File: src/rtl/mul_share_arbiter.sv
// Round-robin arbiter sharing one combinational 32x32 signed multiplier.
// Operands are registered and held SETTLE_CYC cycles before the product is captured.
module mul_share_arbiter #(
    parameter int NREQ       = 4,
    parameter int SETTLE_CYC = 3,
    parameter int IDW        = 2
) (
    input  logic                 clk,
    input  logic                 rst_n,
    input  logic [NREQ-1:0]      req_valid,
    output logic [NREQ-1:0]      req_ready,
    input  logic [NREQ*32-1:0]   req_a,
    input  logic [NREQ*32-1:0]   req_x,
    output logic [31:0]          mul_a,
    output logic [31:0]          mul_x,
    input  logic [63:0]          mul_p,
    output logic                 rsp_valid,
    input  logic                 rsp_ready,
    output logic [IDW-1:0]       rsp_id,
    output logic [63:0]          rsp_p,
    output logic                 busy
);

    localparam int CW = (SETTLE_CYC > 1) ? $clog2(SETTLE_CYC) : 1;
    localparam logic [CW-1:0] CNT_INIT = CW'(SETTLE_CYC - 1);

    localparam logic [1:0] S_IDLE   = 2'd0;
    localparam logic [1:0] S_SETTLE = 2'd1;
    localparam logic [1:0] S_RESP   = 2'd2;

    logic [1:0]     state;
    logic [IDW-1:0] rr_ptr;
    logic [IDW-1:0] grant;
    logic [IDW-1:0] next_ptr;
    logic [CW-1:0]  cnt;
    logic [IDW:0]   idx;
    logic           found;
    logic           accept;

    // Search starts at rr_ptr and wraps; the first valid requester wins.
    always_comb begin
        grant = '0;
        found = 1'b0;
        idx   = '0;
        for (int k = 0; k < NREQ; k++) begin
            idx = {1'b0, rr_ptr} + (IDW+1)'(k);
            if (idx >= (IDW+1)'(NREQ))
                idx = idx - (IDW+1)'(NREQ);
            if (!found && req_valid[idx[IDW-1:0]]) begin
                found = 1'b1;
                grant = idx[IDW-1:0];
            end
        end
    end

    always_comb begin
        req_ready = '0;
        if (rst_n && state == S_IDLE && found)
            req_ready[grant] = 1'b1;
    end

    assign accept   = (state == S_IDLE) && found;
    assign next_ptr = (grant == IDW'(NREQ - 1)) ? '0 : grant + IDW'(1);
    assign busy     = (state != S_IDLE);

    always_ff @(posedge clk or negedge rst_n) begin
        if (!rst_n) begin
            state     <= S_IDLE;
            rr_ptr    <= '0;
            cnt       <= '0;
            mul_a     <= '0;
            mul_x     <= '0;
            rsp_id    <= '0;
            rsp_p     <= '0;
            rsp_valid <= 1'b0;
        end else begin
            unique case (state)
                S_IDLE: begin
                    if (accept) begin
                        mul_a  <= req_a[32*grant +: 32];
                        mul_x  <= req_x[32*grant +: 32];
                        rsp_id <= grant;
                        rr_ptr <= next_ptr;
                        cnt    <= CNT_INIT;
                        state  <= S_SETTLE;
                    end
                end
                S_SETTLE: begin
                    if (cnt == '0) begin
                        rsp_p     <= mul_p;
                        rsp_valid <= 1'b1;
                        state     <= S_RESP;
                    end else begin
                        cnt <= cnt - CW'(1);
                    end
                end
                S_RESP: begin
                    if (rsp_ready) begin
                        rsp_valid <= 1'b0;
                        state     <= S_IDLE;
                    end
                end
                default: state <= S_IDLE;
            endcase
        end
    end

endmodule
File: config.mk
export PLATFORM = asap7
export DESIGN_NAME = mul_share_arbiter
export DESIGN_NICKNAME = d
export VERILOG_FILES = /design/src/rtl/mul_share_arbiter.sv
export SDC_FILE = /design/constraint.sdc
export NUM_CORES = 1
export LEC_CHECK = 0
export BUFFER_PORTS_ARGS = -buffer_cell BUFx2_ASAP7_75t_R
export CAP_MARGIN = 20
export CORE_MARGIN = 1
export CORE_UTILIZATION = 40
export CORNER = BC
export DETAILED_ROUTE_END_ITERATION = 12
export GPL_TIMING_DRIVEN = 1
export PLACE_DENSITY = 0.71
export SYNTH_ARGS = -nofsm -noshare
export SYNTH_HDL_FRONTEND = slang
export SYNTH_SLANG_ARGS = --single-unit
File: constraint.sdc
# times in ps, capacitances in fF
create_clock -name clk -period 345 [get_ports clk]
set_input_delay 51.75 -clock clk [delete_from_list [all_inputs] [get_ports clk]]
set_output_delay 51.75 -clock clk [all_outputs]
set_load 1 [all_outputs]
==> run summary, run 1 <==
status: completed
die footprint: 380 µm²
post-synthesis simple-gate area fraction: 0.156
CTS tree: built
grt ovf: 0
worst vdd ir: 8.85 mV
Critical path origin: rr_ptr[1]$_DFFE_PN0P_
RSZ-0062 raised after global routing: no
Worst setup endpoint: req_ready[0]
Yosys top cell by area: DFFASRHQNx1
first-pass GRT wire length: 5980 µm
Crit. End Element: output port
share of layout cells above drive strength 1: 0.528
setup_tns: 0 ps
largest net degree at the start of global routing: 100
top_reg_cell synth: DFFASRHQNx1
post-synthesis sequential area ratio: 0.424
Synth Warn #: 1
top area cells in the synthesized netlist: DFFASRHQNx1 (42%), OA211x2 (12%), AO21x1 (9.6%)
most frequent cell after synthesis: INVx1
die width: 19.5 µm
Cell Count Post-Placement: 1578
RR Endpoint: mul_x[1]$_DFFE_PN0P_
Tcrit/Tclk final: 0.841
Clock transition at path regs: 14 ps
Max Root-Sink Buffers: 2
Final setup viols: 0
Routed Antenna Nets: 0
Post-CTS Setup Inserts: 0
syn_area_per_cell: 0.133 µm²
Slew Viols, Final: 0
Rows: 64
Iteration-0 DRC Markers: 361
Slew Limit Headroom: 0.187
DR WL M4: 701 µm
max_cap viols: 0
Num CTS Buffers: 17
DP HPWL: 2970 µm
Synth top cells by count: INVx1 (140), DFFASRHQNx1 (137), AO21x1 (134)
Final nets: 1798
synthesis-stage register bit count: 137
post-DR vias/cell: 7.10
Synth top area share: 0.424
Worst Tran Pin Value: 260 ps
gr usage total: 0.126
Layout Cells excl Fill: 1612
xor/xnor cell area share of the yosys netlist: 0.00131
final clock skew: 2.93 ps
complex-gate fraction of the synthesized area: 0.311
PwrDens: 24300 nW/µm²
Chip Height: 19.5 µm
CP Launch Type: flop
r2r setup slk: 64 ps
leakage: 82.9 nW
Initial Util: 0.406
placeable core area: 301 µm²
drt wl/cell: 2.49 µm
root buffer cell: BUFx4
DRT Wirelength: 4010 µm
maximum clock rate: 3450 MHz
WP data required: 293 ps
adder-cell share of the synthesized area: 0
area grow syn2layout: 36.0%
worst r2r path cells: 6
ANT cells: 0
# clock sinks: 137
Fin Hold WS: 4.63 ps
largest family of logic cells by synthesized area: compound AO/OA/AOI/OAI gates
WL M3: 1670 µm
Filler Cell Count: 1655
CP Max Fanout: 19
Via Count: 11500
Post-synth ARST share: 1.00
post-route core utilization: 0.552
Pwr Total: 4.04 mW
routability congestion estimate: 0.591
wl on M2: 1310 µm
Critical R2R Launch: rr_ptr[1]$_DFFE_PN0P_
Cell Area, Synth: 122 µm²
Port Buf Inserts: 462
first-pass iteration count of the detailed router: 6
# IOs: 463
Final min period: 290 ps
Final Hold Fails: 0
vias in the first global route: 10600
insertion delay to the later sink of the worst-skew pair: 62 ps
# DRC: 0
worst hold-check path type: in -> async
CP Class: reg -> out
Syn Inst Count: 923
CP arrival: 238 ps
H-tree levels: 4
Synth cell types: 25
[cell type report]
class	instances	area [µm²]	area share
Clock buffer	19	3.67	0.0221
Clock inverter	13	2.11	0.0127
Inverter	140	6.12	0.0368
Multi-Input combinational cell	558	57.3	0.344
Sequential cell	137	51.9	0.312
Tap cell	128	3.73	0.0224
Tie cell	137	5.99	0.0360
Timing Repair Buffer	480	35.6	0.214
[critical path, cell delays in order (launching register included)]
cell and delay [ps]:
DFFASRHQNx1 59, INVx1 20, NAND2x1 16, OA21x2 38
AND4x1 27, BUFx2 14
[state kept, by name, indices dropped and copies added (netlist names)]
register,cells
rr_ptr,2
mul_a,32
mul_x,32
rsp_id,2
cnt,2
state,2
rsp_p,64
rsp_valid,1
[cell families (layout without fill, tap and decap cells)]
kind of cell           Yosys count  in the layout
other                            1            137
flip-flops                     137            137
buffers and inverters          227            652
AO/OA/AOI/OAI                  341            341
AND/OR/NAND/NOR                216            216
XOR/XNOR                         1              1
[worst min path at each step]
stage | start | end | depth (start not counted)
after floorplan | rst_n | cnt[0]$_DFFE_PN0P_ | 0
after global placement | cnt[1]$_DFFE_PN0P_ | cnt[1]$_DFFE_PN0P_ | 1
after detailed placement | cnt[1]$_DFFE_PN0P_ | cnt[1]$_DFFE_PN0P_ | 1
after CTS | rsp_ready | state[1]$_DFFE_PN0P_ | 3
after global routing | rsp_ready | state[1]$_DFFE_PN0P_ | 3
final | rst_n | mul_a[6]$_DFFE_PN0P_ | 2
[cells in the final DEF (no fill, tap or decap)]
cell	synthesis	layout
AO21x2	0	1
INVx3	0	3
BUFx10	0	16
AND4x1	4	4
INVx4	0	2
NAND2x1	69	69
NAND2x2	1	1
OA211x2	128	128
AO21x1	134	133
BUFx3	8	11
BUFx4	0	1
CKINVDCx6p67	0	1
AOI21x1	3	3
TIEHIx1	1	137
BUFx2	71	464
OA21x2	5	5
NOR2x1	3	3
AND3x1	3	3
CKINVDCx5p33	0	3
AOI221x1	2	2
INVx5	0	4
BUFx12	0	1
AO22x1	1	1
OR2x2	3	3
AO221x1	66	66
BUFx6f	8	6
OR3x1	2	2
AO211x2	1	1
DFFASRHQNx1	137	137
XNOR2x2	1	1
AND2x2	130	130
OAI21x1	1	1
NOR2x2	1	1
INVx1	140	140
[metal layers]
layer	share of wire	GRT usage	vias to the layer above
M7	0.00050	0	-
M6	0	0	2
M5	0.081	0.0668	4
M4	0.17	0.0696	259
M3	0.42	0.219	1111
M2	0.33	0.273	5945
M1	-	-	4131
[per-stage QoR]
stage | area [µm²] | setup slack (ps)
after floorplan | 128 | 119
after global placement | 160 | 66.3
after detailed placement | 160 | 65.2
after CTS | 166 | 51.8
after global routing | 166 | 41.9
final | 166 | 54.8
[repair_timing]
| item | in CTS | in global routing |
|---|---|---|
| hold buffers | 2 | 0 |
| endpoints found under the setup margin | 0 | 0 |
| gates resized for setup | 0 | 0 |
| endpoints found under the hold margin | 13 | 0 |
[power by group]
part | total (mW) | internal (mW) | switching, mW | leakage [nW]
sequential | 1.23 | 1.06 | 0.173 | 16.1
combinational | 2.21 | 1.16 | 1.05 | 62.3
clock | 0.605 | 0.324 | 0.281 | 4.48
Power figures use the tool's default switching activity.
==> run 2, diff against run 1 <==
--- a/config.mk
+++ b/config.mk
@@ -5,6 +5,7 @@
 export SDC_FILE = /design/constraint.sdc
 export NUM_CORES = 1
 export LEC_CHECK = 0
+export ABC_AREA = 1
 export BUFFER_PORTS_ARGS = -buffer_cell BUFx2_ASAP7_75t_R
 export CAP_MARGIN = 20
 export CORE_MARGIN = 1
@@ -12,7 +13,7 @@
 export CORNER = BC
 export DETAILED_ROUTE_END_ITERATION = 12
 export GPL_TIMING_DRIVEN = 1
-export PLACE_DENSITY = 0.71
+export PLACE_DENSITY = 0.7
 export SYNTH_ARGS = -nofsm -noshare
 export SYNTH_HDL_FRONTEND = slang
 export SYNTH_SLANG_ARGS = --single-unit
==> constraint.sdc (replaced) <==
# times in ps, capacitances in fF
create_clock -name clk -period 260 [get_ports clk]
set_input_delay 39 -clock clk [delete_from_list [all_inputs] [get_ports clk]]
set_output_delay 39 -clock clk [all_outputs]
set_load 1 [all_outputs]
==> run summary, run 2 <==
Rows: 73 (+14%)
area grow syn2layout: 47.1%
post-DR vias/cell: 6.77 (-4.8%)
RR Endpoint: mul_a[25]$_DFFE_PN0P_
Synth top cells by count: OAI21x1 (264), INVx1 (208), DFFASRHQNx1 (137)
Yosys top cell by area: DFFASRHQNx1
crit path max-delay cell type: DFFASRHQNx1
routability congestion estimate: 0.590 (-0.19%)
Final setup viols: 70 (+70)
Final WS setup: -62.8 ps (-118 ps)
die width: 21.8 µm (+12%)
# DRC: 0 (unchanged)
status: complete, but fails checks
share of layout cells above drive strength 1: 0.398 (-0.130)
failing checks: setup timing
Slew Limit Headroom: 0.217 (+0.0299)
die footprint: 476 µm² (+25%)
Max Root-Sink Buffers: 2 (unchanged)
synthesis-stage register bit count: 137 (unchanged)
WP data required: 221 ps (-72 ps)
largest registers: rsp_p (64), mul_a (32), mul_x (32)
worst r2r path cells: 15 (+9)
max reg flops: 64 (unchanged)
placeable core area: 390 µm² (+29%)
Synth top area share: 0.330 (-0.0940)
slowest stage delay, CP: 47 ps (-12 ps)
RSZ-0062 raised after global routing: yes
Top Metal Used: M7
gr usage total: 0.122 (-0.00364)
first-pass GRT wire length: 7450 µm (+25%)
Synth cell types: 25 (unchanged)
WL M3: 2350 µm (+40%)
Synth Warn #: 1 (unchanged)
ANT cells: 0 (unchanged)
CP Depth: 11 (+6)
Chip Height: 21.8 µm (+12%)
final clock skew: 3.60 ps (+0.671 ps)
Final nets: 2354 (+31%)
Clock transition at path regs: 16 ps (+2 ps)
r2r setup slk: -39 ps (-103 ps)
Routed Antenna Nets: 0 (unchanged)
Iteration-0 DRC Markers: 273 (-24%)
# IOs: 463 (unchanged)
Final min period: 323 ps
Syn Inst Count: 1239 (+34%)
maximum clock rate: 3100 MHz
CP arrival: 284 ps (+45 ps)
design area: 231 µm² (+39%)
critical-path cell list: BUFx6f > BUFx4f > NAND2x2 > AOI21x1 > NOR2x1 > BUFx3 > AO21x1 > AOI21x1 > INVx3 > AND3x1 > BUFx3
vias in the first global route: 13900 (+31%)
wl on M2: 1690 µm (+29%)
most frequent cells in the layout: BUFx2 (601), OAI21x1 (264), INVx1 (206)
drt wl/cell: 2.29 µm (-8.2%)
DP HPWL: 3630 µm (+22%)
hold path cells: 5
Num CTS Buffers: 17 (unchanged)
CP Class: reg -> out
syn_area_per_cell: 0.127 µm² (-4.3%)
most flop-heavy register: rsp_p
first-pass iteration count of the detailed router: 5 (-1)
most frequent cell after synthesis: OAI21x1
Critical R2R Launch: rr_ptr[0]$_DFFE_PN0P_
post-synthesis sequential area ratio: 0.330 (-0.0940)
Tcrit/Tclk final: 1.24
Layout Cells excl Fill: 2186 (+36%)
Critical path origin: rr_ptr[0]$_DFFE_PN0P_
CP Launch Type: flop
Final Hold Fails: 0 (unchanged)
Slew Viols, Final: 0 (unchanged)
DRT Wirelength: 5000 µm (+25%)
root buffer cell: BUFx4
top_reg_cell synth: DFFASRHQNx1
# clock sinks: 137 (unchanged)
commonest non-fill, non-tap cell in the layout: BUFx2
Post-DP Area: 203 µm² (+26%)
DR WL M4: 695 µm (-0.86%)
delay-heaviest family, CP: buffers and inverters
Via Count: 14800 (+29%)
largest net degree at the start of global routing: 108 (+8.0%)
CTS tree: built
Post-synth ARST share: 1.00 (unchanged)
top area cells in the synthesized netlist: DFFASRHQNx1 (33%), OAI21x1 (20%), NAND3x1 (13%)
Cell Area, Synth: 157 µm² (+28%)
max_cap viols: 0 (unchanged)
Crit. End Element: output port
CP Max Fanout: 6 (-13)
worst hold-check path type: in -> reg
grt ovf: 0 (unchanged)
Worst setup endpoint: req_ready[3]
Initial Util: 0.404 (-0.00248)
Port Buf Inserts: 462 (unchanged)
insertion delay to the later sink of the worst-skew pair: 62 ps (about the same)
Cell Count Post-Placement: 1969 (+25%)
H-tree levels: 4 (unchanged)
Bufs and invs on worst path: 5 (+3)
Worst Tran Pin Value: 251 ps (-9.57 ps)
## run 2: cell count changes in the layout (fill, tap and decap cells not counted), moves of 11 or more
| cell | delta |
|---|---|
| INVx1 | +66 |
| BUFx3 | +45 |
| OA211x2 | -128 |
| OAI21x1 | +263 |
| BUFx12f | +30 |
| BUFx2 | +137 |
| BUFx6f | +38 |
| AO221x1 | -66 |
| AND3x1 | +67 |
| NOR2x1 | +75 |
| NAND3x2 | +11 |
| AND2x2 | -124 |
| NAND3x1 | +118 |
## run 2: area by class of cell
class / instances / area, µm²
Inverter: 212 / 9.54
Multi-Input combinational cell: 784 / 88.7
Clock buffer: 22 / 4.16
Fill cell: 1908 / 158
Timing Repair Buffer: 737 / 65.1
Tie cell: 137 / 5.99
Sequential cell: 137 / 51.9
Clock inverter: 10 / 1.39
Timing Repair inverter: 1 / 0.146
Tap cell: 146 / 4.26
## run 2: kinds of logic (layout without fill, tap and decap cells)
kind of cell	Yosys count	count (layout)	synth area share
AO/OA/AOI/OAI	406	406	0.277
other	1	137	0.000278
buffers and inverters	318	982	0.121
AND/OR/NAND/NOR	375	376	0.270
flip-flops	137	137	0.330
XOR/XNOR	2	2	0.00213
## run 2: worst reg2reg max path: stages, from the launching register on
cell and delay, ps:
DFFASRHQNx1 46, BUFx3 20, XNOR2x2 26, NAND2x1 14, NAND2x2 14, BUFx3 18, OAI21x1 14, BUFx3 17
BUFx6f 14, BUFx6f 14, BUFx12f 13, BUFx24 26, NAND3x1 13, NAND2x1 12, OAI21x1 10, OAI21x1 12
## run 2: worst min-delay path by stage
stage,from,endpoint,slack [ps]
floorplan,rst_n,cnt[0]$_DFFE_PN0P_,22
global placement,rsp_valid$_DFFE_PN0P_,rsp_valid$_DFFE_PN0P_,38
detailed placement,rsp_valid$_DFFE_PN0P_,rsp_valid$_DFFE_PN0P_,40
CTS,req_x[22],mul_x[22]$_DFFE_PN0P_,0.1
global route,req_x[17],mul_x[17]$_DFFE_PN0P_,0.03
finish,req_x[17],mul_x[17]$_DFFE_PN0P_,2
## run 2: stage by stage
step            util  hold WS, ps  setup slack, ps  TNS, ps
5_1_grt        0.594       0.0302            -75.7    -2635
4_1_cts        0.573       0.0962            -66.2    -1305
6_report       0.594         1.67            -62.8    -2021
3_3_place_gp   0.521         38.3            -4.35    -40.4
3_5_place_dp   0.521         40.0            -8.08     -263
2_1_floorplan      -         22.1            -7.64    -18.7
## run 2: metal layers
metal	global-route usage	vias up
M7	0.000940	-
M6	0	2
M5	0.0423	2
M4	0.0515	278
M3	0.236	1230
M2	0.270	7832
M1	-	5448
## run 2: timing repair
item                                   in CTS  in global routing
gates resized for setup                    59                 76
hold buffers                              133                  9
setup buffers                              16                 10
gates cloned                                8                 10
setup endpoints to repair                  70                 72
endpoints found under the hold margin     119                 12
pin swaps                                  18                 48
Power of run 2 is left out: the tool's default activity adds up to more than one toggle a clock period on the data nets, which glitch-free logic cannot reach.
==> run 3, diff against run 2 <==
--- a/config.mk
+++ b/config.mk
@@ -13,7 +13,7 @@
 export CORNER = BC
 export DETAILED_ROUTE_END_ITERATION = 12
 export GPL_TIMING_DRIVEN = 1
-export PLACE_DENSITY = 0.7
+export PLACE_DENSITY = 0.68
 export SYNTH_ARGS = -nofsm -noshare
 export SYNTH_HDL_FRONTEND = slang
 export SYNTH_SLANG_ARGS = --single-unit
==> constraint.sdc (replaced) <==
# times in ps, capacitances in fF
create_clock -name clk -period 297 [get_ports clk]
set_input_delay 44.55 -clock clk [delete_from_list [all_inputs] [get_ports clk]]
set_output_delay 44.55 -clock clk [all_outputs]
set_load 1 [all_outputs]
==> run summary, run 3 (synthesis results as in run 2) <==
failing checks: setup timing
insertion delay to the later sink of the worst-skew pair: 63 ps (about the same)
DP HPWL: 3640 µm (+0.13%)
Final Hold Fails: 0 (unchanged)
CP dominant cell by count: NAND2x2
commonest non-fill, non-tap cell in the layout: BUFx2
Clock transition at path regs: 15 ps (about the same)
Cell Count Post-Placement: 1944 (-1.3%)
Post-DP Area: 200 µm² (-1.6%)
most frequent cells in the layout: BUFx2 (482), OAI21x1 (264), INVx1 (207)
Iteration-0 DRC Markers: 224 (-18%)
max reg flops: 64 (unchanged)
Fin Hold WS: 2.85 ps (+1.18 ps)
DP Worst Slack: 2.06 ps (+10.1 ps)
die footprint: 476 µm² (unchanged)
max_cap viols: 0 (unchanged)
design area: 209 µm² (-9.5%)
Max Root-Sink Buffers: 2 (unchanged)
DRT Wirelength: 4660 µm (-6.9%)
critical-path cell list: BUFx6f > NAND2x2 > OAI21x1 > NAND2x1 > NAND2x2 > NOR2x1 > AO21x1 > AOI21x1 > INVx3 > AND3x1 > BUFx3
Routed Antenna Nets: 0 (unchanged)
CP Class: reg -> out
multi-input logic area: 86.7 µm² (-2.3%)
Chip Height: 21.8 µm (unchanged)
FF+latch area: 51.9 µm² (unchanged)
delay-heaviest family, CP: simple AND/OR/NAND/NOR gates
Initial Util: 0.404 (unchanged)
Slew Limit Headroom: 0.0899 (-0.127)
status: complete, but fails checks
ANT cells: 0 (unchanged)
CP arrival: 289 ps (+6 ps)
slowest stage delay, CP: 50 ps (+3 ps)
first-pass iteration count of the detailed router: 4 (-1)
Final nets: 2181 (-7.3%)
Bufs and invs on worst path: 3 (-2)
root buffer cell: BUFx4
largest registers: rsp_p (64), mul_a (32), mul_x (32)
Final min period: 334 ps
Worst Tran Pin Value: 291 ps (+40.6 ps)
Layout Cells excl Fill: 2013 (-7.9%)
Tcrit/Tclk final: 1.12
routability congestion estimate: 0.562 (-4.7%)
post-DR vias/cell: 6.81 (+0.71%)
area grow syn2layout: 33.1%
Slew Viols, Final: 0 (unchanged)
worst hold-check path type: in -> reg
most flop-heavy register: rsp_p
gr usage total: 0.116 (-0.00607)
drt wl/cell: 2.31 µm (+1.1%)
placeable core area: 390 µm² (unchanged)
crit path max-delay cell type: DFFASRHQNx1
Critical R2R Launch: rr_ptr[0]$_DFFE_PN0P_
maximum clock rate: 2990 MHz
CTS tree: built
vias in the first global route: 13100 (-5.8%)
first-pass GRT wire length: 7040 µm (-5.6%)
Rows: 73 (unchanged)
Critical path origin: rr_ptr[0]$_DFFE_PN0P_
Num CTS Buffers: 17 (unchanged)
H-tree levels: 4 (unchanged)
Worst Hold Launch: mul_p[60]
die width: 21.8 µm (unchanged)
Final setup viols: 4 (-94%)
Filler Cell Count: 2186 (+15%)
# DRC: 0 (unchanged)
grt ovf: 0 (unchanged)
Port Buf Inserts: 462 (unchanged)
CP Max Fanout: 8 (+2)
RSZ-0062 raised after global routing: yes
Via Count: 13700 (-7.3%)
WP data required: 252 ps (+31 ps)
# IOs: 463 (unchanged)
Final WS setup: -37.0 ps (+25.8 ps)
# clock sinks: 137 (unchanged)
Crit. End Element: output port
CP Launch Type: flop
largest net degree at the start of global routing: 86 (-20%)
share of layout cells above drive strength 1: 0.333 (-0.0654)
final clock skew: 4.25 ps (+0.641 ps)
## run 3: what timing repair did
| action | 4_1_cts | 5_1_grt |
|---|---|---|
| pin swaps | 11 | 4 |
| gates resized for setup | 11 | 12 |
| hold buffers | 19 | 5 |
| hold endpoints to repair | 19 | 5 |
| setup buffers | 11 | 1 |
| setup endpoints to repair | 17 | 47 |
| gates cloned | 1 | 0 |
## run 3: cell type report
| class | instances | share of cell area |
|---|---|---|
| Multi-Input combinational cell | 783 | 0.414 |
| Sequential cell | 137 | 0.248 |
| Timing Repair Buffer | 566 | 0.216 |
| Inverter | 212 | 0.0449 |
| Tie cell | 137 | 0.0286 |
| Tap cell | 146 | 0.0203 |
| Clock buffer | 19 | 0.0173 |
| Clock inverter | 13 | 0.0105 |
## run 3: through the flow
stage | util | TNS, ps
floorplan | - | 0
global placement | 0.513 | 0
detailed placement | 0.513 | 0
CTS | 0.535 | -136
global route | 0.537 | -251
finish | 0.537 | -142
## run 3: metal layers
layer,wire [µm],vias up,track usage
M1,-,5113,-
M2,1610,7263,0.256
M3,2110,1045,0.218
M4,637,297,0.0533
M5,300,0,0.0460
M6,0,0,0
M7,0,-,0
## run 3: tightest hold or removal path, stage by stage
cell and delay [ps]:
BUFx2 10, AND3x1 11, AO21x1 13
## run 3: worst paths after layout
kind	slack, ps	end	cells after the start
worst max-delay path	-37	req_ready[2]	11
worst min-delay path	3	rsp_p[60]$_DFFE_PN0P_	3
worst max register to register	0.2	mul_x[20]$_DFFE_PN0P_	13
worst min register to register	39	rsp_valid$_DFFE_PN0P_	1
max in group asynchronous	168	mul_x[7]$_DFFE_PN0P_	5
min in group asynchronous	13	rsp_p[14]$_DFFE_PN0P_	4
Power of run 3 is left out for the same reason.
